This design was run with a modified .lib file in place of the original IHP SG13G2 PDK's. Gate delays, capacitances and power were changed (see the excerpt below), so these are not the results of the original IHP SG13G2. The PDK's .lef, .gds and wire RC files are unchanged.

--- config.mk ---
export PLATFORM = ihp-sg13g2
export DESIGN_NAME = clk_ratio_monitor_flat
export DESIGN_NICKNAME = d
export VERILOG_FILES = /design/src/rtl/clk_ratio_monitor_if.sv /design/src/rtl/clk_ratio_monitor.sv /design/src/flat_wrapper.sv
export SDC_FILE = /design/constraint.sdc
export NUM_CORES = 1
export LEC_CHECK = 0
export ABC_AREA = 1
export BUFFER_PORTS_ARGS = -buffer_cell sg13g2_buf_4
export CORE_UTILIZATION = 55
export CTS_CLUSTER_SIZE = 6
export DETAILED_ROUTE_END_ITERATION = 7
export GPL_ROUTABILITY_DRIVEN = 0
export LIB_FILES = /design/modified/sg13g2_stdcell_typ_1p20V_25C.lib
export PLACE_DENSITY = 0.79
export RECOVER_POWER = 50
export REMOVE_ABC_BUFFERS = 1
export SLEW_MARGIN = 20
export SYNTH_ARGS = -nofsm -noshare
export SYNTH_HDL_FRONTEND = slang
export SYNTH_SLANG_ARGS = --single-unit
--- constraint.sdc ---
create_clock -name i_ref_clk -period 1.7 [get_ports i_ref_clk]
set_clock_uncertainty 0.05 [all_clocks]
set_input_delay 0.34 -clock i_ref_clk [delete_from_list [all_inputs] [get_ports i_ref_clk]]
set_output_delay 0.34 -clock i_ref_clk [all_outputs]
set_load 0.02 [all_outputs]
--- src/rtl/clk_ratio_monitor_if.sv ---
// -----------------------------------------------------------------------------
// clk_ratio_monitor_if
//
// Bundles the observed divided clock, the monitor enable and all measurement
// results of clk_ratio_monitor. The reference clock and reset stay plain ports
// on the monitor itself.
//
//   i_mon_en    monitor enable (low = idle and clear)
//   i_div_clk   divided clock under observation, sampled as data
//   o_ratio     last measured period in reference cycles
//   o_high_cnt  reference cycles the clock was high within that period
//   o_valid     one-cycle pulse when o_ratio / o_high_cnt update
//   o_locked    ratio stable for LOCK_CNT consecutive measurements
//   o_timeout   no rising edge seen for 2^INT_WIDTH-1 reference cycles
//   o_duty_err  duty-cycle error flag
//
// Modports: slave = the monitor, master = whoever drives the stimulus and
// consumes the results.
// -----------------------------------------------------------------------------
interface clk_ratio_monitor_if #(
   parameter int INT_WIDTH = 8
);
   logic                 i_mon_en;
   logic                 i_div_clk;
   logic [INT_WIDTH-1:0] o_ratio;
   logic [INT_WIDTH-1:0] o_high_cnt;
   logic                 o_valid;
   logic                 o_locked;
   logic                 o_timeout;
   logic                 o_duty_err;

   modport master (
      output i_mon_en, i_div_clk,
      input  o_ratio, o_high_cnt, o_valid, o_locked, o_timeout, o_duty_err
   );

   modport slave (
      input  i_mon_en, i_div_clk,
      output o_ratio, o_high_cnt, o_valid, o_locked, o_timeout, o_duty_err
   );
endinterface

--- src/rtl/clk_ratio_monitor.sv ---
// -----------------------------------------------------------------------------
// clk_ratio_monitor
//
// Samples a divided clock in the reference clock domain and recovers its
// division ratio (rise-to-rise period) and high-phase length. Reports lock
// once the ratio has been identical for LOCK_CNT captures and flags a stuck or
// absent divided clock with o_timeout.
//
// Ports:
//   i_ref_clk  reference clock, the only clock in the block
//   i_rst      asynchronous active-high reset
//   mon_if     clk_ratio_monitor_if.slave (enable, divided clock, results)
//
// Parameters:
//   INT_WIDTH    width of ratio and measurement counters
//   LOCK_CNT     identical captures needed for o_locked (2..15)
//   SYNC_STAGES  synchroniser depth on i_div_clk (>= 2)
//
// Build option:
//   CLK_MON_DUTY_CHECK_EN  when defined, o_duty_err flags captures where
//                          |2*high - period| > 1; otherwise it is tied to 0.
// -----------------------------------------------------------------------------
module clk_ratio_monitor #(
   parameter int INT_WIDTH   = 8,
   parameter int LOCK_CNT    = 4,
   parameter int SYNC_STAGES = 2
) (
   input  logic               i_ref_clk,
   input  logic               i_rst,
   clk_ratio_monitor_if.slave mon_if
);

   localparam logic [3:0] LP_LOCK_CNT = 4'(LOCK_CNT);

   typedef enum logic [1:0] {
      S_IDLE,
      S_ARM,
      S_MEAS
   } state_t;

   // ---------------------------------------------------------------- front end
   logic [SYNC_STAGES-1:0] r_sync;
   logic                   r_hist;
   logic                   w_sync;
   logic                   w_rise;

   assign w_sync = r_sync[SYNC_STAGES-1];
   assign w_rise = w_sync & ~r_hist;

   // The synchroniser is not gated by i_mon_en so that a re-enable sees the
   // true current level and only a fresh edge can start a measurement.
   always_ff @(posedge i_ref_clk or posedge i_rst) begin
      if (i_rst) begin
         r_sync <= '0;
         r_hist <= 1'b0;
      end else begin
         // NOTE: sequential state uses non-blocking assignments so every flop
         // samples the pre-edge value of its neighbour; blocking here would
         // collapse the synchroniser chain into a single stage.
         r_sync <= {r_sync[SYNC_STAGES-2:0], mon_if.i_div_clk};
         r_hist <= w_sync;
      end
   end

   // ---------------------------------------------------------------- FSM
   state_t               r_state;
   state_t               w_state_nxt;
   logic [INT_WIDTH-1:0] r_per_cnt;
   logic [INT_WIDTH-1:0] r_hi_cnt;
   logic                 w_cnt_max;
   logic                 w_start;
   logic                 w_capture;
   logic                 w_tmo;
   logic                 w_clear;

   assign w_cnt_max = (r_per_cnt == '1);

   always_ff @(posedge i_ref_clk or posedge i_rst) begin
      if (i_rst) r_state <= S_IDLE;
      else       r_state <= w_state_nxt;
   end

   always_comb begin
      // NOTE: a default assignment ahead of the case keeps every path driven,
      // so no latch is inferred for states or inputs not listed below.
      w_state_nxt = r_state;
      if (!mon_if.i_mon_en) begin
         w_state_nxt = S_IDLE;
      end else begin
         case (r_state)
            S_IDLE:  w_state_nxt = S_ARM;
            S_ARM:   if (w_rise) w_state_nxt = S_MEAS;
            S_MEAS:  if (!w_rise && w_cnt_max) w_state_nxt = S_ARM;
            default: w_state_nxt = S_IDLE;
         endcase
      end
   end

   // A rising edge always beats a counter reaching all-ones in the same cycle.
   always_comb begin
      w_start   = 1'b0;
      w_capture = 1'b0;
      w_tmo     = 1'b0;
      w_clear   = 1'b0;
      if (!mon_if.i_mon_en || r_state == S_IDLE) begin
         w_clear = 1'b1;
      end else begin
         w_start   = (r_state == S_ARM)  && w_rise;
         w_capture = (r_state == S_MEAS) && w_rise;
         w_tmo     = !w_rise && w_cnt_max;
      end
   end

   // ---------------------------------------------------------------- counters
   // In ARM r_per_cnt doubles as the wait-for-first-edge counter.
   always_ff @(posedge i_ref_clk or posedge i_rst) begin
      if (i_rst) begin
         r_per_cnt <= '0;
         r_hi_cnt  <= '0;
      end else if (w_clear || w_tmo) begin
         r_per_cnt <= '0;
         r_hi_cnt  <= '0;
      end else if (w_start || w_capture) begin
         // The edge cycle itself is the first cycle of the new period.
         r_per_cnt <= INT_WIDTH'(1);
         r_hi_cnt  <= INT_WIDTH'(1);
      end else if (r_state == S_MEAS) begin
         r_per_cnt <= r_per_cnt + 1'b1;
         if (w_sync) r_hi_cnt <= r_hi_cnt + 1'b1;
      end else if (r_state == S_ARM) begin
         r_per_cnt <= r_per_cnt + 1'b1;
      end
   end

   // ---------------------------------------------------------------- results
   logic [INT_WIDTH-1:0] r_ratio;
   logic [INT_WIDTH-1:0] r_high_cnt;
   logic                 r_valid;
   logic                 r_locked;
   logic                 r_timeout;
   logic [3:0]           r_match_cnt;
   logic [3:0]           w_match_nxt;

   // r_ratio still holds the previous capture; r_match_cnt==0 marks "no
   // previous capture since enable/timeout", so the first one always counts 1.
   always_comb begin
      w_match_nxt = 4'd1;
      if (r_match_cnt != 4'd0 && r_per_cnt == r_ratio) begin
         w_match_nxt = (r_match_cnt >= LP_LOCK_CNT) ? LP_LOCK_CNT
                                                    : r_match_cnt + 4'd1;
      end
   end

   always_ff @(posedge i_ref_clk or posedge i_rst) begin
      if (i_rst) begin
         r_ratio     <= '0;
         r_high_cnt  <= '0;
         r_valid     <= 1'b0;
         r_locked    <= 1'b0;
         r_timeout   <= 1'b0;
         r_match_cnt <= '0;
      end else begin
         r_valid <= w_capture;
         if (!mon_if.i_mon_en) begin
            // Ratio and high count deliberately hold across a disable.
            r_locked    <= 1'b0;
            r_timeout   <= 1'b0;
            r_match_cnt <= '0;
         end else if (w_capture) begin
            r_ratio     <= r_per_cnt;
            r_high_cnt  <= r_hi_cnt;
            r_timeout   <= 1'b0;
            r_match_cnt <= w_match_nxt;
            r_locked    <= (w_match_nxt == LP_LOCK_CNT);
         end else if (w_tmo) begin
            r_timeout   <= 1'b1;
            r_locked    <= 1'b0;
            r_match_cnt <= '0;
         end
      end
   end

`ifdef CLK_MON_DUTY_CHECK_EN
   // ---------------------------------------------------------------- duty check
   // Signed difference 2*high - period; +/-1 is accepted so odd ratios pass.
   logic signed [INT_WIDTH+1:0] w_duty_diff;
   logic                        w_duty_bad;
   logic                        r_duty_err;

   assign w_duty_diff = $signed({1'b0, r_hi_cnt, 1'b0}) - $signed({2'b00, r_per_cnt});
   assign w_duty_bad  = (w_duty_diff > 1) || (w_duty_diff < -1);

   always_ff @(posedge i_ref_clk or posedge i_rst) begin
      if (i_rst)                  r_duty_err <= 1'b0;
      else if (!mon_if.i_mon_en)  r_duty_err <= 1'b0;
      else if (w_capture)         r_duty_err <= w_duty_bad;
   end

   assign mon_if.o_duty_err = r_duty_err;
`else
   assign mon_if.o_duty_err = 1'b0;
`endif

   assign mon_if.o_ratio    = r_ratio;
   assign mon_if.o_high_cnt = r_high_cnt;
   assign mon_if.o_valid    = r_valid;
   assign mon_if.o_locked   = r_locked;
   assign mon_if.o_timeout  = r_timeout;

endmodule
--- src/flat_wrapper.sv ---
// flat-port wrapper written by rule: the top's interface ports become plain ports
module clk_ratio_monitor_flat 
#(
   parameter int INT_WIDTH   = 8,
   parameter int LOCK_CNT    = 4,
   parameter int SYNC_STAGES = 2
)
  (i_ref_clk, i_rst, mon_if_i_mon_en, mon_if_i_div_clk, mon_if_o_ratio, mon_if_o_high_cnt, mon_if_o_valid, mon_if_o_locked, mon_if_o_timeout, mon_if_o_duty_err);
  clk_ratio_monitor_if #(.INT_WIDTH(INT_WIDTH)) mon_if_i ();
  input  logic i_ref_clk;
  input  logic i_rst;
  input wire logic [$bits(mon_if_i.i_mon_en)-1:0] mon_if_i_mon_en;
  input wire logic [$bits(mon_if_i.i_div_clk)-1:0] mon_if_i_div_clk;
  output wire logic [$bits(mon_if_i.o_ratio)-1:0] mon_if_o_ratio;
  output wire logic [$bits(mon_if_i.o_high_cnt)-1:0] mon_if_o_high_cnt;
  output wire logic [$bits(mon_if_i.o_valid)-1:0] mon_if_o_valid;
  output wire logic [$bits(mon_if_i.o_locked)-1:0] mon_if_o_locked;
  output wire logic [$bits(mon_if_i.o_timeout)-1:0] mon_if_o_timeout;
  output wire logic [$bits(mon_if_i.o_duty_err)-1:0] mon_if_o_duty_err;
  assign mon_if_i.i_mon_en = mon_if_i_mon_en;
  assign mon_if_i.i_div_clk = mon_if_i_div_clk;
  assign mon_if_o_ratio = mon_if_i.o_ratio;
  assign mon_if_o_high_cnt = mon_if_i.o_high_cnt;
  assign mon_if_o_valid = mon_if_i.o_valid;
  assign mon_if_o_locked = mon_if_i.o_locked;
  assign mon_if_o_timeout = mon_if_i.o_timeout;
  assign mon_if_o_duty_err = mon_if_i.o_duty_err;
  clk_ratio_monitor #(.INT_WIDTH(INT_WIDTH), .LOCK_CNT(LOCK_CNT), .SYNC_STAGES(SYNC_STAGES)) u_core (.i_ref_clk(i_ref_clk), .i_rst(i_rst), .mon_if(mon_if_i));
endmodule
--- ihp-sg13g2_excerpts/config.mk ---
# Some lines of ihp-sg13g2/config.mk
# The design's config.mk overrides what is set with ?=.
export DONT_USE_CELLS += \
sg13g2_lgcp_1 \
sg13g2_sighold \
sg13g2_slgcp_1 \
sg13g2_dfrbp_2
export CORE_MARGIN ?= 17.5
export PLACE_DENSITY ?= 0.65
export MIN_ROUTING_LAYER    ?= Metal2
export MAX_ROUTING_LAYER    ?= Metal5
--- ihp-sg13g2_excerpts/tech.lef ---
# Some lines of ihp-sg13g2/lef/sg13g2_tech.lef
LAYER Metal2
  TYPE ROUTING ;
  DIRECTION VERTICAL ;
  PITCH 0.48 ;
  WIDTH 0.20 ;
END Metal2
LAYER Metal3
  TYPE ROUTING ;
  DIRECTION HORIZONTAL ;
  PITCH 0.42 ;
  WIDTH 0.20 ;
END Metal3
LAYER Metal4
  TYPE ROUTING ;
  DIRECTION VERTICAL ;
  PITCH 0.48 ;
  WIDTH 0.20 ;
END Metal4
LAYER Metal5
  TYPE ROUTING ;
  DIRECTION HORIZONTAL ;
  PITCH 0.42 ;
  WIDTH 0.20 ;
END Metal5
# Some lines of ihp-sg13g2/lef/sg13g2_stdcell.lef
SITE CoreSite
  CLASS CORE ;
  SIZE 0.48 BY 3.78 ;
END CoreSite
--- ihp-sg13g2_excerpts/setRC.tcl ---
# Some lines of ihp-sg13g2/setRC.tcl
# kohm/um and pF/um, for estimates until the routed wires are extracted.
set_layer_rc -layer Metal2 -resistance 2.53519E-03 -capacitance 1.69121E-04
set_layer_rc -layer Metal3 -resistance 1.54329E-03 -capacitance 1.82832E-04
set_layer_rc -layer Metal4 -resistance 6.31424E-04 -capacitance 1.66454E-04
set_layer_rc -layer Metal5 -resistance 6.84051E-04 -capacitance 8.57431E-05
set_wire_rc -signal -resistance 2.07259E-03 -capacitance 1.73072E-04
set_wire_rc -clock -resistance 2.48603E-03 -capacitance 1.44812E-04
--- ihp-sg13g2_excerpts/modified/cells.lib ---
/* Modified .lib (not the original IHP SG13G2 values) */
/* An excerpt, not the whole library; the values are the modified ones that the flow read. Cells:
   for some kinds of gate, the type with the most total area after synthesis of the first run. It
   also covers part of the worst setup path after layout of the first run. Delay tables are given
   for some arcs of that path, cut to the rows and columns near its slews and loads. Of an arc's
   conditions, only those that set its delay on the path are kept. Further tables are examples, with
   their first few index points only. Everything else is left out. */
/* /design/modified/sg13g2_stdcell_typ_1p20V_25C.lib (modified) */
library (sg13g2_stdcell_typ_1p20V_25C) {
  delay_model : table_lookup;
  capacitive_load_unit (1,pf);
  leakage_power_unit : "1pW";
  time_unit : "1ns";
  voltage_unit : "1V";
  input_threshold_pct_fall : 50;
  input_threshold_pct_rise : 50;
  nom_voltage : 1.2;
  output_threshold_pct_fall : 50;
  output_threshold_pct_rise : 50;
  slew_lower_threshold_pct_fall : 20;
  slew_lower_threshold_pct_rise : 20;
  slew_upper_threshold_pct_fall : 80;
  slew_upper_threshold_pct_rise : 80;
  power_lut_template (POWER_7x7ds1) {
    variable_1 : input_transition_time;
    variable_2 : total_output_net_capacitance;
  }
  lu_table_template (TIMING_DELAY_7x7ds1) {
    variable_1 : input_net_transition;
    variable_2 : total_output_net_capacitance;
  }
  power_lut_template (passive_POWER_7x1ds1) {
    variable_1 : input_transition_time;
  }
  cell (sg13g2_a21oi_1) {
    area : 9.072;
    cell_leakage_power : 91.5816;
    pin (Y) {
      direction : "output";
      function : "!((A1*A2)+B1)";
      timing () {
        related_pin : "A1";
        timing_sense : negative_unate;
        timing_type : combinational;
        cell_rise (TIMING_DELAY_7x7ds1) {
          index_1 ("0.0186, 0.0966, 0.174");
          index_2 ("0.001, 0.0234, 0.039");
          values ( \
            "0.0281461, 0.107222, 0.161242", \
            "0.0435887, 0.126697, 0.180971", \
            "0.052042, 0.143071, 0.198036" \
          );
        }
      }
      internal_power () {
        related_pin : "B1";
        rise_power (POWER_7x7ds1) {
          index_1 ("0.0186, 0.0966, 0.174");
          index_2 ("0.001, 0.0234, 0.039");
          values ( \
            "0.00189611, 0.00227442, 0.00223953", \
            "0.00184585, 0.00206401, 0.00210462", \
            "0.00197606, 0.00199928, 0.00204959" \
          );
        }
      }
    }
    pin (A1) {
      direction : "input";
      capacitance : 0.00259197;
      rise_capacitance : 0.00256789;
      fall_capacitance : 0.00261605;
    }
    pin (A2) {
      direction : "input";
      capacitance : 0.00262256;
      rise_capacitance : 0.00266241;
      fall_capacitance : 0.00258272;
    }
    pin (B1) {
      direction : "input";
      capacitance : 0.00247533;
      rise_capacitance : 0.00253597;
      fall_capacitance : 0.0024147;
    }
  }
  cell (sg13g2_buf_1) {
    area : 7.2576;
    pin (X) {
      direction : "output";
      function : "A";
      timing () {
        related_pin : "A";
        timing_sense : positive_unate;
        timing_type : combinational;
        cell_rise (TIMING_DELAY_7x7ds1) {
          index_1 ("0.0186, 0.0966, 0.174");
          index_2 ("0.001, 0.0234, 0.039, 0.0648");
          values ( \
            "0.0397607, 0.092252, 0.127113, 0.184655", \
            "0.0663794, 0.119382, 0.1543, 0.211752", \
            "0.0830304, 0.136623, 0.171474, 0.229023" \
          );
        }
      }
    }
    pin (A) {
      direction : "input";
      capacitance : 0.0028066;
      rise_capacitance : 0.00284299;
      fall_capacitance : 0.00277022;
    }
  }
  cell (sg13g2_buf_4) {
    area : 14.5152;
    cell_leakage_power : 141.689;
    pin (X) {
      direction : "output";
      function : "A";
    }
    pin (A) {
      direction : "input";
      capacitance : 0.00459067;
      rise_capacitance : 0.00478541;
      fall_capacitance : 0.00439594;
    }
  }
  cell (sg13g2_dfrbpq_1) {
    area : 48.9888;
    cell_leakage_power : 454.359;
    pin (Q) {
      direction : "output";
      function : "IQ";
      timing () {
        related_pin : "CLK";
        timing_sense : non_unate;
        timing_type : rising_edge;
        cell_rise (TIMING_DELAY_7x7ds1) {
          index_1 ("0.0186, 0.0966, 0.174");
          index_2 ("0.001, 0.0234");
          values ( \
            "0.118797, 0.168383", \
            "0.147351, 0.197374", \
            "0.16686, 0.21679" \
          );
        }
      }
    }
    pin (CLK) {
      direction : "input";
      capacitance : 0.0034344;
      rise_capacitance : 0.00368199;
      fall_capacitance : 0.00314555;
      internal_power () {
        rise_power (passive_POWER_7x1ds1) {
          index_1 ("0.0186, 0.0966");
          values ( \
            "0.0176749, 0.0170568" \
          );
        }
      }
    }
    pin (D) {
      direction : "input";
      capacitance : 0.00176033;
      rise_capacitance : 0.00174782;
      fall_capacitance : 0.00177285;
    }
    pin (RESET_B) {
      direction : "input";
      capacitance : 0.00630746;
      rise_capacitance : 0.00631977;
      fall_capacitance : 0.00629719;
    }
    ff (IQ,IQN) {
      clear : "RESET_B'";
      clocked_on : "CLK";
      next_state : "D";
    }
  }
  cell (sg13g2_inv_1) {
    area : 5.4432;
    cell_leakage_power : 34.0217;
    pin (Y) {
      direction : "output";
      function : "!(A)";
    }
    pin (A) {
      direction : "input";
      capacitance : 0.00246601;
      rise_capacitance : 0.00251051;
      fall_capacitance : 0.00242151;
    }
  }
  cell (sg13g2_inv_4) {
    area : 10.8864;
    pin (Y) {
      direction : "output";
      function : "!(A)";
      timing () {
        related_pin : "A";
        timing_sense : negative_unate;
        timing_type : combinational;
        cell_fall (TIMING_DELAY_7x7ds1) {
          index_1 ("0.0186, 0.0966");
          index_2 ("0.001, 0.0936, 0.156");
          values ( \
            "0.0118732, 0.0526434, 0.0780684", \
            "0.0233456, 0.0859042, 0.113563" \
          );
        }
      }
    }
    pin (A) {
      direction : "input";
      capacitance : 0.00965015;
      rise_capacitance : 0.00982318;
      fall_capacitance : 0.00947703;
    }
  }
  cell (sg13g2_mux2_1) {
    area : 18.144;
    cell_leakage_power : 201.998;
    pin (X) {
      direction : "output";
      function : "(!S*A0)+(S*A1)";
      timing () {
        related_pin : "S";
        timing_sense : negative_unate;
        timing_type : combinational;
        when : "(A0 * !A1)";
        cell_fall (TIMING_DELAY_7x7ds1) {
          index_1 ("0.0966, 0.174");
          index_2 ("0.001, 0.0234");
          values ( \
            "0.111795, 0.154698", \
            "0.125623, 0.168449" \
          );
        }
      }
    }
    pin (A0) {
      direction : "input";
      capacitance : 0.00291958;
      rise_capacitance : 0.00296416;
      fall_capacitance : 0.00287498;
    }
    pin (A1) {
      direction : "input";
      capacitance : 0.00302884;
      rise_capacitance : 0.00307325;
      fall_capacitance : 0.00298444;
    }
    pin (S) {
      direction : "input";
      capacitance : 0.00530283;
      rise_capacitance : 0.00535142;
      fall_capacitance : 0.00525423;
    }
  }
  cell (sg13g2_nand2_1) {
    area : 7.2576;
    cell_leakage_power : 37.373;
    pin (Y) {
      direction : "output";
      function : "!(A*B)";
      timing () {
        related_pin : "A";
        timing_sense : negative_unate;
        timing_type : combinational;
        cell_rise (TIMING_DELAY_7x7ds1) {
          index_1 ("0.0186, 0.0966");
          index_2 ("0.001, 0.0234, 0.039");
          values ( \
            "0.0152211, 0.0581964, 0.0871643", \
            "0.0292828, 0.0867737, 0.116775" \
          );
        }
      }
      internal_power () {
        related_pin : "B";
        rise_power (POWER_7x7ds1) {
          index_1 ("0.0186, 0.0966");
          index_2 ("0.001, 0.0234");
          values ( \
            "0.00299231, 0.00321864", \
            "0.0027583, 0.00300982" \
          );
        }
      }
    }
    pin (A) {
      direction : "input";
      capacitance : 0.0024819;
      rise_capacitance : 0.00251777;
      fall_capacitance : 0.00244603;
    }
    pin (B) {
      direction : "input";
      capacitance : 0.00256118;
      rise_capacitance : 0.00266259;
      fall_capacitance : 0.00245977;
    }
  }
  cell (sg13g2_nor2_1) {
    area : 7.2576;
    cell_leakage_power : 43.9495;
    pin (Y) {
      direction : "output";
      function : "!(A+B)";
      timing () {
        related_pin : "B";
        timing_sense : negative_unate;
        timing_type : combinational;
        cell_rise (TIMING_DELAY_7x7ds1) {
          index_1 ("0.0186, 0.0966");
          index_2 ("0.001, 0.0234, 0.039");
          values ( \
            "0.0276461, 0.13095, 0.201222", \
            "0.0454883, 0.158487, 0.228837" \
          );
        }
      }
    }
    pin (A) {
      direction : "input";
      capacitance : 0.00258458;
      rise_capacitance : 0.00256035;
      fall_capacitance : 0.0026088;
    }
    pin (B) {
      direction : "input";
      capacitance : 0.0024812;
      rise_capacitance : 0.00254385;
      fall_capacitance : 0.00241854;
    }
  }
  cell (sg13g2_o21ai_1) {
    area : 9.072;
    cell_leakage_power : 84.8488;
    pin (Y) {
      direction : "output";
      function : "!((A1+A2)*B1)";
      timing () {
        related_pin : "A1";
        timing_sense : negative_unate;
        timing_type : combinational;
        cell_rise (TIMING_DELAY_7x7ds1) {
          index_1 ("0.0186, 0.0966, 0.174");
          index_2 ("0.001, 0.0234");
          values ( \
            "0.0441154, 0.147594", \
            "0.0629299, 0.168981", \
            "0.0751634, 0.187285" \
          );
        }
      }
    }
    pin (A1) {
      direction : "input";
      capacitance : 0.00397843;
      rise_capacitance : 0.00408773;
      fall_capacitance : 0.00386913;
    }
    pin (A2) {
      direction : "input";
      capacitance : 0.00394191;
      rise_capacitance : 0.0041625;
      fall_capacitance : 0.00372132;
    }
    pin (B1) {
      direction : "input";
      capacitance : 0.00378736;
      rise_capacitance : 0.00389355;
      fall_capacitance : 0.00368118;
    }
  }
  cell (sg13g2_tielo) {
    area : 7.2576;
    cell_leakage_power : 32.9734;
    pin (L_LO) {
      direction : "output";
      function : "0";
    }
  }
  cell (sg13g2_xnor2_1) {
    area : 14.5152;
    cell_leakage_power : 103.227;
    pin (Y) {
      direction : "output";
      function : "!(A^B)";
      timing () {
        related_pin : "A";
        timing_sense : non_unate;
        timing_type : combinational;
        cell_rise (TIMING_DELAY_7x7ds1) {
          index_1 ("0.0186, 0.0966");
          index_2 ("0.001, 0.0234");
          values ( \
            "0.041341, 0.141675", \
            "0.0622727, 0.166123" \
          );
        }
      }
    }
    pin (A) {
      direction : "input";
      capacitance : 0.00697102;
      rise_capacitance : 0.00701218;
      fall_capacitance : 0.00692986;
    }
    pin (B) {
      direction : "input";
      capacitance : 0.0063095;
      rise_capacitance : 0.00633592;
      fall_capacitance : 0.00628309;
    }
  }
}
(results with the modified .lib)
**The excerpt's cells in the synthesized netlist of the first run**

Instances and area:

| cell | count | area of all instances (µm²) |
|---|---|---|
| dfrbpq_1 | 42 | 2057.5 |
| nand2_1 | 44 | 319.3 |
| a21oi_1 | 22 | 199.6 |
| nor2_1 | 27 | 196.0 |
| inv_1 | 26 | 141.5 |
| xnor2_1 | 7 | 101.6 |
| mux2_1 | 4 | 72.6 |
| o21ai_1 | 5 | 45.4 |
| inv_4 | 3 | 32.7 |
| buf_4 | 2 | 29.0 |
| buf_1 | 1 | 7.3 |
| tielo | 1 | 7.3 |
| types not in the excerpt (10) | 35 | 350.1 |
| all cells | 219 | 3559.8 |

**Slew, load and delay along the final worst setup path of the first run**

Extracted parasitics: loads include the wires, and delays are computed at the effective capacitance, not at the whole load.

- Kind: register to register
- Launch clock arrival: 0.1867 ns

Arcs:

| cell | arc | transitions | input wire delay (ns) | input slew (ns) | fanout | load capacitance (pF) | cell delay (ns) | arrival at the output (ns) |
|---|---|---|---|---|---|---|---|---|
| dfrbpq_1 | CLK->Q | rise->rise | 0.0000 | 0.0375 | 2 | 0.0138 | 0.1540 | 0.3407 |
| inv_4 | A->Y | rise->fall | 0.0000 | 0.0489 | 2 | 0.0086 | 0.0204 | 0.3611 |
| nor2_1 | B->Y | fall->rise | 0.0001 | 0.0129 | 2 | 0.0075 | 0.0561 | 0.4172 |
| inv_1 | A->Y | rise->fall | 0.0001 | 0.0598 | 3 | 0.0121 | 0.0460 | 0.4634 |
| nor2_1 | A->Y | fall->rise | 0.0000 | 0.0366 | 4 | 0.0156 | 0.1042 | 0.5676 |
| buf_1 | A->X | rise->rise | 0.0001 | 0.1130 | 6 | 0.0238 | 0.1237 | 0.6914 |
| buf_1 | A->X | rise->rise | 0.0004 | 0.0828 | 4 | 0.0159 | 0.0967 | 0.7885 |
| buf_1 | A->X | rise->rise | 0.0002 | 0.0587 | 8 | 0.0333 | 0.1280 | 0.9167 |
| mux2_1 | S->X | rise->fall | 0.0006 | 0.1130 | 1 | 0.0020 | 0.1166 | 1.0340 |

- Data arrival time: 1.0340 ns
- Data required time: 1.7553 ns
- Setup slack: 0.7213 ns

(results with the modified .lib)
==> results of run 1 <==
==> cell families after synthesis <==
family	Yosys count	synth area share (%)
other	1	0.2039
xor gates and xnor gates	7	2.854
muxes	4	2.039
AOI/OAI and AO/OA	28	7.186
buffers and inverters	34	6.830
DFF	42	57.80
and+or+nand+nor	103	23.09
==> per-layer routing <==
metal   wire, um  track usage (%)  share of wire [%]
Metal2      3063            16.04                 57
Metal3      2196            9.117                 41
Metal4       142           0.2451                2.6
Metal5         0                0                  0
==> placed cells by master, fill, tap and decap left out, types with 2 or more instances in the layout <==
cell           count
a21oi_1           22
nand2_2            2
nand2_1           44
nor3_1             6
buf_1             16
mux2_1             4
xnor2_1            7
dfrbpq_1          42
nand2b_1           3
buf_2              6
nand3_1           12
inv_1             26
nand4_1            3
nor2b_1            2
dlygate4sd2_1      2
nor2_1            30
buf_4             28
o21ai_1            5
inv_4              3
==> worst max-delay path by stage <==
stage                                        to  slack, ns  depth (start not counted)
floorplan           u_core.mon_if.o_high_cnt[0]       0.52                          1
global placement    u_core.mon_if.o_high_cnt[5]       0.59                          7
detailed placement  u_core.mon_if.o_high_cnt[5]       0.57                          7
CTS                 u_core.mon_if.o_high_cnt[5]       0.77                          7
global route        u_core.mon_if.o_high_cnt[5]       0.62                          8
finish              u_core.mon_if.o_high_cnt[5]       0.72                          8
==> where the power goes <==
part	total [mW]	switching, mW	internal, mW
Sequential	2.58	0.0816	2.50
Clock	0.548	0.264	0.284
Combinational	0.552	0.273	0.280
==> worst max-delay path: cells and delay by family, from the launching register on <==
family,cells,cell delay (ns)
AND/OR/NAND/NOR,2,0.16
multiplexers,1,0.12
flip-flops,1,0.15
buffers and inverters,5,0.42
==> stage by stage <==
step	area, um2	instances
global placement	3919	251
detailed placement	3919	251
CTS	4104	266
finish	4086	266
global route	4086	266
floorplan	3491	214
==> layout make-up <==
cell class	instances	area share (%)
tie	1	0.1776
multi-input combinational	142	30.37
sequential	42	50.36
clock buffer	15	4.529
inverter	29	4.263
timing repair buffer	37	10.30
==> flip-flops by register name (all words and copies together), names as in the netlist <==
register	cells
u_core.mon_if.o_high_cnt	8
u_core.mon_if.o_ratio	8
u_core.r_hi_cnt	8
u_core.r_per_cnt	8
u_core.r_match_cnt	2
u_core.r_state	2
u_core.r_sync	2
u_core.mon_if.o_locked	1
u_core.mon_if.o_timeout	1
u_core.mon_if.o_valid	1
u_core.r_hist	1
==> impl_metrics.toml, run 1 <==
[outcome]
run_status = "finished clean"

[global_route]
grt_pass1_wl_mm = 9.237
antenna_found_initial = 0
overflow = 0
grt_pass1_vias = 1549
grt_max_degree = 9
grt_usage_pct = 6.117

[cells_and_area]
multi_input_area_um2 = 1241
fillers = 306
diodes = 0
regArea_um2 = 2058
utilization_pct = 67.43
syn_to_final_growth_pct = 14.78
drive_above_1_share_pct = 15.04
nNetsFinal = 266

[worst_setup_path]
critPathLaunch = "u_core.r_sync[1]"
r2r_start = "u_core.r_sync[1]"
critPathKind = "reg2reg"
crit_path_frequent_cell = "buf_1"
regToRegSetupSlack_ns = 0.72
worst_ep_arrival_time_ns = 1.03
crit-reg2reg-capture = "u_core.mon_if.o_high_cnt[5]"
rr_worst_depth = 8
crit_chain = "inv_4, nor2_1, inv_1, nor2_1, buf_1, buf_1, buf_1, mux2_1"
cp_data_required_time_ns = 1.76
worst_path_max_delay_cell = "dfrbpq_1"
crit_path_start_kind = "register"
worstPathMaxFanout = 8
slowest_delay_ns = 0.15
endpoint_kind = "register"

[drt]
drt_first_pass_iters = 4
drcViolationCount = 0
postRouteAntennaNets = 0
drt-initial-drc-count = 68
dr_total_vias = 1468
drt-wirelength-per-cell_um = 20.31
routed_via_density = 5.519
drt_wl_total_mm = 5.402

[clocking]
cts_buffer_depth = 2
cts_tree = "done"
clk_latency_ns = 0.19
cts_root_buf = "buf_4"
clkSinkCount = 42
hold_buffers = 0
cts_setup_buffers = 0
path_clk_slew_ns = 0.04
cts.htree.levels = 3
cts_made_buffers = 9
post_cts_resized = 0

[min_path]
min_path_cells = 0
hold_end = "u_core.r_sync[1]"
worstHoldStart = "u_core.r_sync[0]"
hp-class = "reg2reg"

[logic_synthesis]
ys_ff_latch = 42
synth_most_common_cell = "nand2_1"
synth_top_flop_cell = "dfrbpq_1"
synth_common_cells = "nand2_1 (44), dfrbpq_1 (42), nor2_1 (27)"
syn-mean-instance-area_um2 = 16.26
synth_cell_types = 22
synth_largest_area_cell = "dfrbpq_1"
synth_top_cell_area_share_pct = 57.80
syn_area_um2 = 3560
yosys_warnings = 1
synthCells = 219
ys_seq_area_share_pct = 57.80
synthTopCellsByArea = "dfrbpq_1 (58%), nand2_1 (9.0%), a21oi_1 (5.6%)"

[timing]
max_clock_freq_ghz = 1.022
rsz0062_at_grt = "false"
setup_violations = 0
tns_ns = 0
finalCritPeriodShare_pct = 57.57
hold-worst-slack_ns = 0.09926
tightest_slew_ns = 0.2069
fin_crit_ns = 0.9787
relSlewSlack_pct = 91.75
drv_slew = 0
drv_fanout = 0
hold_viol = 0
fin_ws_ns = 0.7213

[place]
portBuffers = 22
pre_cts_ws_ns = 0.5693
hpwlAfterDp_mm = 4.114

[power]
power_mw = 3.678
ir_drop_mv = 7.201
leakagePower_nw = 85.79
power_density_nw_per_um2 = 900.2

[flow_run]
max-cap-violations = 0

[floorplanning]
dieArea_um2 = 13330
tapCellCount = 0
io_pins = 24
start_util_pct = 58.74
rows = 20
core_area_um2 = 6060
die_y_um = 115.5
dieWidth_um = 115.5
No activity file was read; power rests on OpenSTA's default activity.
==> run 2: changes to the inputs <==
--- a/config.mk
+++ b/config.mk
@@ -5,14 +5,14 @@
 export SDC_FILE = /design/constraint.sdc
 export NUM_CORES = 1
 export LEC_CHECK = 0
-export ABC_AREA = 1
+export ABC_AREA = 0
 export BUFFER_PORTS_ARGS = -buffer_cell sg13g2_buf_4
 export CORE_UTILIZATION = 55
 export CTS_CLUSTER_SIZE = 6
 export DETAILED_ROUTE_END_ITERATION = 7
 export GPL_ROUTABILITY_DRIVEN = 0
 export LIB_FILES = /design/modified/sg13g2_stdcell_typ_1p20V_25C.lib
-export PLACE_DENSITY = 0.79
+export PLACE_DENSITY = 0.78
 export RECOVER_POWER = 50
 export REMOVE_ABC_BUFFERS = 1
 export SLEW_MARGIN = 20
==> constraint.sdc (replaced) <==
create_clock -name i_ref_clk -period 0.95 [get_ports i_ref_clk]
set_clock_uncertainty 0.05 [all_clocks]
set_input_delay 0.19 -clock i_ref_clk [delete_from_list [all_inputs] [get_ports i_ref_clk]]
set_output_delay 0.19 -clock i_ref_clk [all_outputs]
set_load 0.02 [all_outputs]
(results with the modified .lib)
==> impl_metrics.toml, run 2 <==
[outcome]
run_status = "finished clean"

[clocking]
cts_made_buffers = 9
clkSinkCount = 42
clk_latency_ns = 0.19
cts.htree.levels = 3
cts_tree = "done"
cts_setup_buffers = 0
cts_buffer_depth = 2
path_clk_slew_ns = 0.04
cts_root_buf = "buf_4"

[global_route]
grt_pass1_wl_mm = 9.640
grt_usage_pct = 6.486
overflow = 0
grt_pass1_vias = 1501
grt_max_degree = 9
antenna_found_initial = 0

[logic_synthesis]
synth_top_cell_area_share_pct = 57.45
synth_mux_area_share_pct = 8.156
ys_ff_latch = 42
synth_top_flop_cell = "dfrbpq_1"
ys_seq_area_share_pct = 57.45
syn_area_um2 = 3582
synth-simple-area-share_pct = 16.01
synth_compound_area_share_pct = 4.405
synth_largest_area_cell = "dfrbpq_1"
yosys_warnings = 1
synth_most_common_cell = "dfrbpq_1"
synth_comb_area_leader = "simple AND/OR/NAND/NOR gates"
synth_cell_types = 29
synth_common_cells = "dfrbpq_1 (42), nor2_1 (22), xnor2_1 (16)"
synthCells = 181
syn-mean-instance-area_um2 = 19.79
synth_xor_area_share_pct = 9.727
synthTopCellsByArea = "dfrbpq_1 (57%), mux2_1 (7.6%), xnor2_1 (6.5%)"

[floorplanning]
core_area_um2 = 6060
die_y_um = 115.7
start_util_pct = 59.10
io_pins = 24
rows = 20
dieWidth_um = 115.7
tapCellCount = 0
dieArea_um2 = 13390

[timing]
hold_viol = 0
fin_crit_ns = 0.8538
relSlewSlack_pct = 91.13
finalCritPeriodShare_pct = 89.88
fin_ws_ns = 0.09618
setup_violations = 0
max_clock_freq_ghz = 1.171
tightest_slew_ns = 0.2223
drv_slew = 0
rsz0062_at_grt = "false"
drv_fanout = 0

[place]
pre_cts_ws_ns = 0.08382
dp.cells = 215
hpwlAfterDp_mm = 4.345
portBuffers = 22

[drt]
routed_via_density = 6.108
drcViolationCount = 0
wl_metal3_mm = 2.291
dr.max_layer_used = "Metal4"
dr_total_vias = 1411
drt_wl_total_mm = 5.727
postRouteAntennaNets = 0
drt_first_pass_iters = 4
drt-initial-drc-count = 107
drt-wirelength-per-cell_um = 24.79
metal2_length_mm = 3.335
dr_wl_metal4_um = 100

[cells_and_area]
drive_above_1_share_pct = 17.32
most-common-layout-cells = "dfrbpq_1 (41), buf_4 (23), nor2_1 (22), buf_1 (22), xnor2_1 (16)"
instances_no_fill = 231
diodes = 0
layout_commonest_cell = "dfrbpq_1"
fillers = 289
syn_to_final_growth_pct = 15.40
utilization_pct = 68.20
nNetsFinal = 231

[power]
power_density_nw_per_um2 = 1208
leakagePower_nw = 86.56
ir_drop_mv = 7.136
power_mw = 4.994

[min_path]
hp-class = "in2reg"
min_path_cells = 3

[worst_setup_path]
critPathLaunch = "u_core.r_per_cnt[2]"
crit_path_start_kind = "register"
crit_chain = "nand4_1, nor4_2, nand2b_1, a21o_2, buf_8, nor2_1"
endpoint_kind = "register"
r2r_start = "u_core.r_per_cnt[2]"
worst_path_max_delay_cell = "dfrbpq_1"
slowest_delay_ns = 0.17
cp_data_required_time_ns = 1.00
crit_end = "u_core.r_hi_cnt[2]"
crit-reg2reg-capture = "u_core.r_hi_cnt[2]"
rr_worst_depth = 6
regToRegSetupSlack_ns = 0.1
worstPathMaxFanout = 8
worst_ep_arrival_time_ns = 0.91
critPathKind = "reg2reg"

[flow_run]
max-cap-violations = 0
==> run 2: layout make-up <==
type	instances	area [um2]	area share [%]
sequential	42	2059	49.82
multi-input combinational	120	1372	33.19
timing repair buffer	42	450.0	10.89
clock buffer	15	185.1	4.478
inverter	11	59.88	1.449
tie	1	7.258	0.1756
==> run 2: per-layer routing <==
layer	vias to the layer above	track usage, %
Metal2	651	18.03
Metal3	30	9.108
Metal4	0	0
Metal5	-	0
Metal1	730	-
==> run 2: repair_timing <==
| action | CTS | global route |
|---|---|---|
| hold buffers | 0 | 1 |
| resized for setup | 0 | 2 |
| setup endpoints to repair | 0 | 2 |
| endpoints found under the hold margin | 0 | 1 |
==> run 2: worst min-delay path by stage <==
stage                          start                      end
floorplan           u_core.r_sync[0]         u_core.r_sync[1]
detailed placement  u_core.r_sync[0]         u_core.r_sync[1]
global route         mon_if_i_mon_en  u_core.mon_if.o_timeout
finish               mon_if_i_mon_en  u_core.mon_if.o_timeout
global placement    u_core.r_sync[0]         u_core.r_sync[1]
CTS                 mon_if_i_div_clk         u_core.r_sync[0]
==> run 2: cell families after synthesis <==
group           count (synthesis)
flops                          42
mux                            16
buf+inv                        18
xor+xnor                       24
compound gates                 16
other cells                     1
simple gates                   64
==> run 2: report_power, final <==
| part | internal (mW) | switching (mW) | total [mW] |
|---|---|---|---|
| combinational | 0.0686 | 0.0893 | 0.158 |
| clock | 0.508 | 0.458 | 0.966 |
| sequential | 3.86 | 0.0141 | 3.87 |
==> run 2: worst max-delay path, delay by kind of cell, from the launching register on <==
family / cells / cell delay (ns)
compound gates: 1 / 0.09
buf+inv: 1 / 0.08
flops: 1 / 0.17
simple gates: 4 / 0.39
==> run 2: metrics by stage <==
stage	instance area [um2]	hold WS (ns)	TNS (ns)
6_report	4133	0.08563	0
4_1_cts	4184	0.01467	0
3_3_place_gp	3999	0.09143	0
5_1_grt	4133	0.08181	0
2_1_floorplan	3496	0.08943	-5.293
3_5_place_dp	3999	0.09255	0
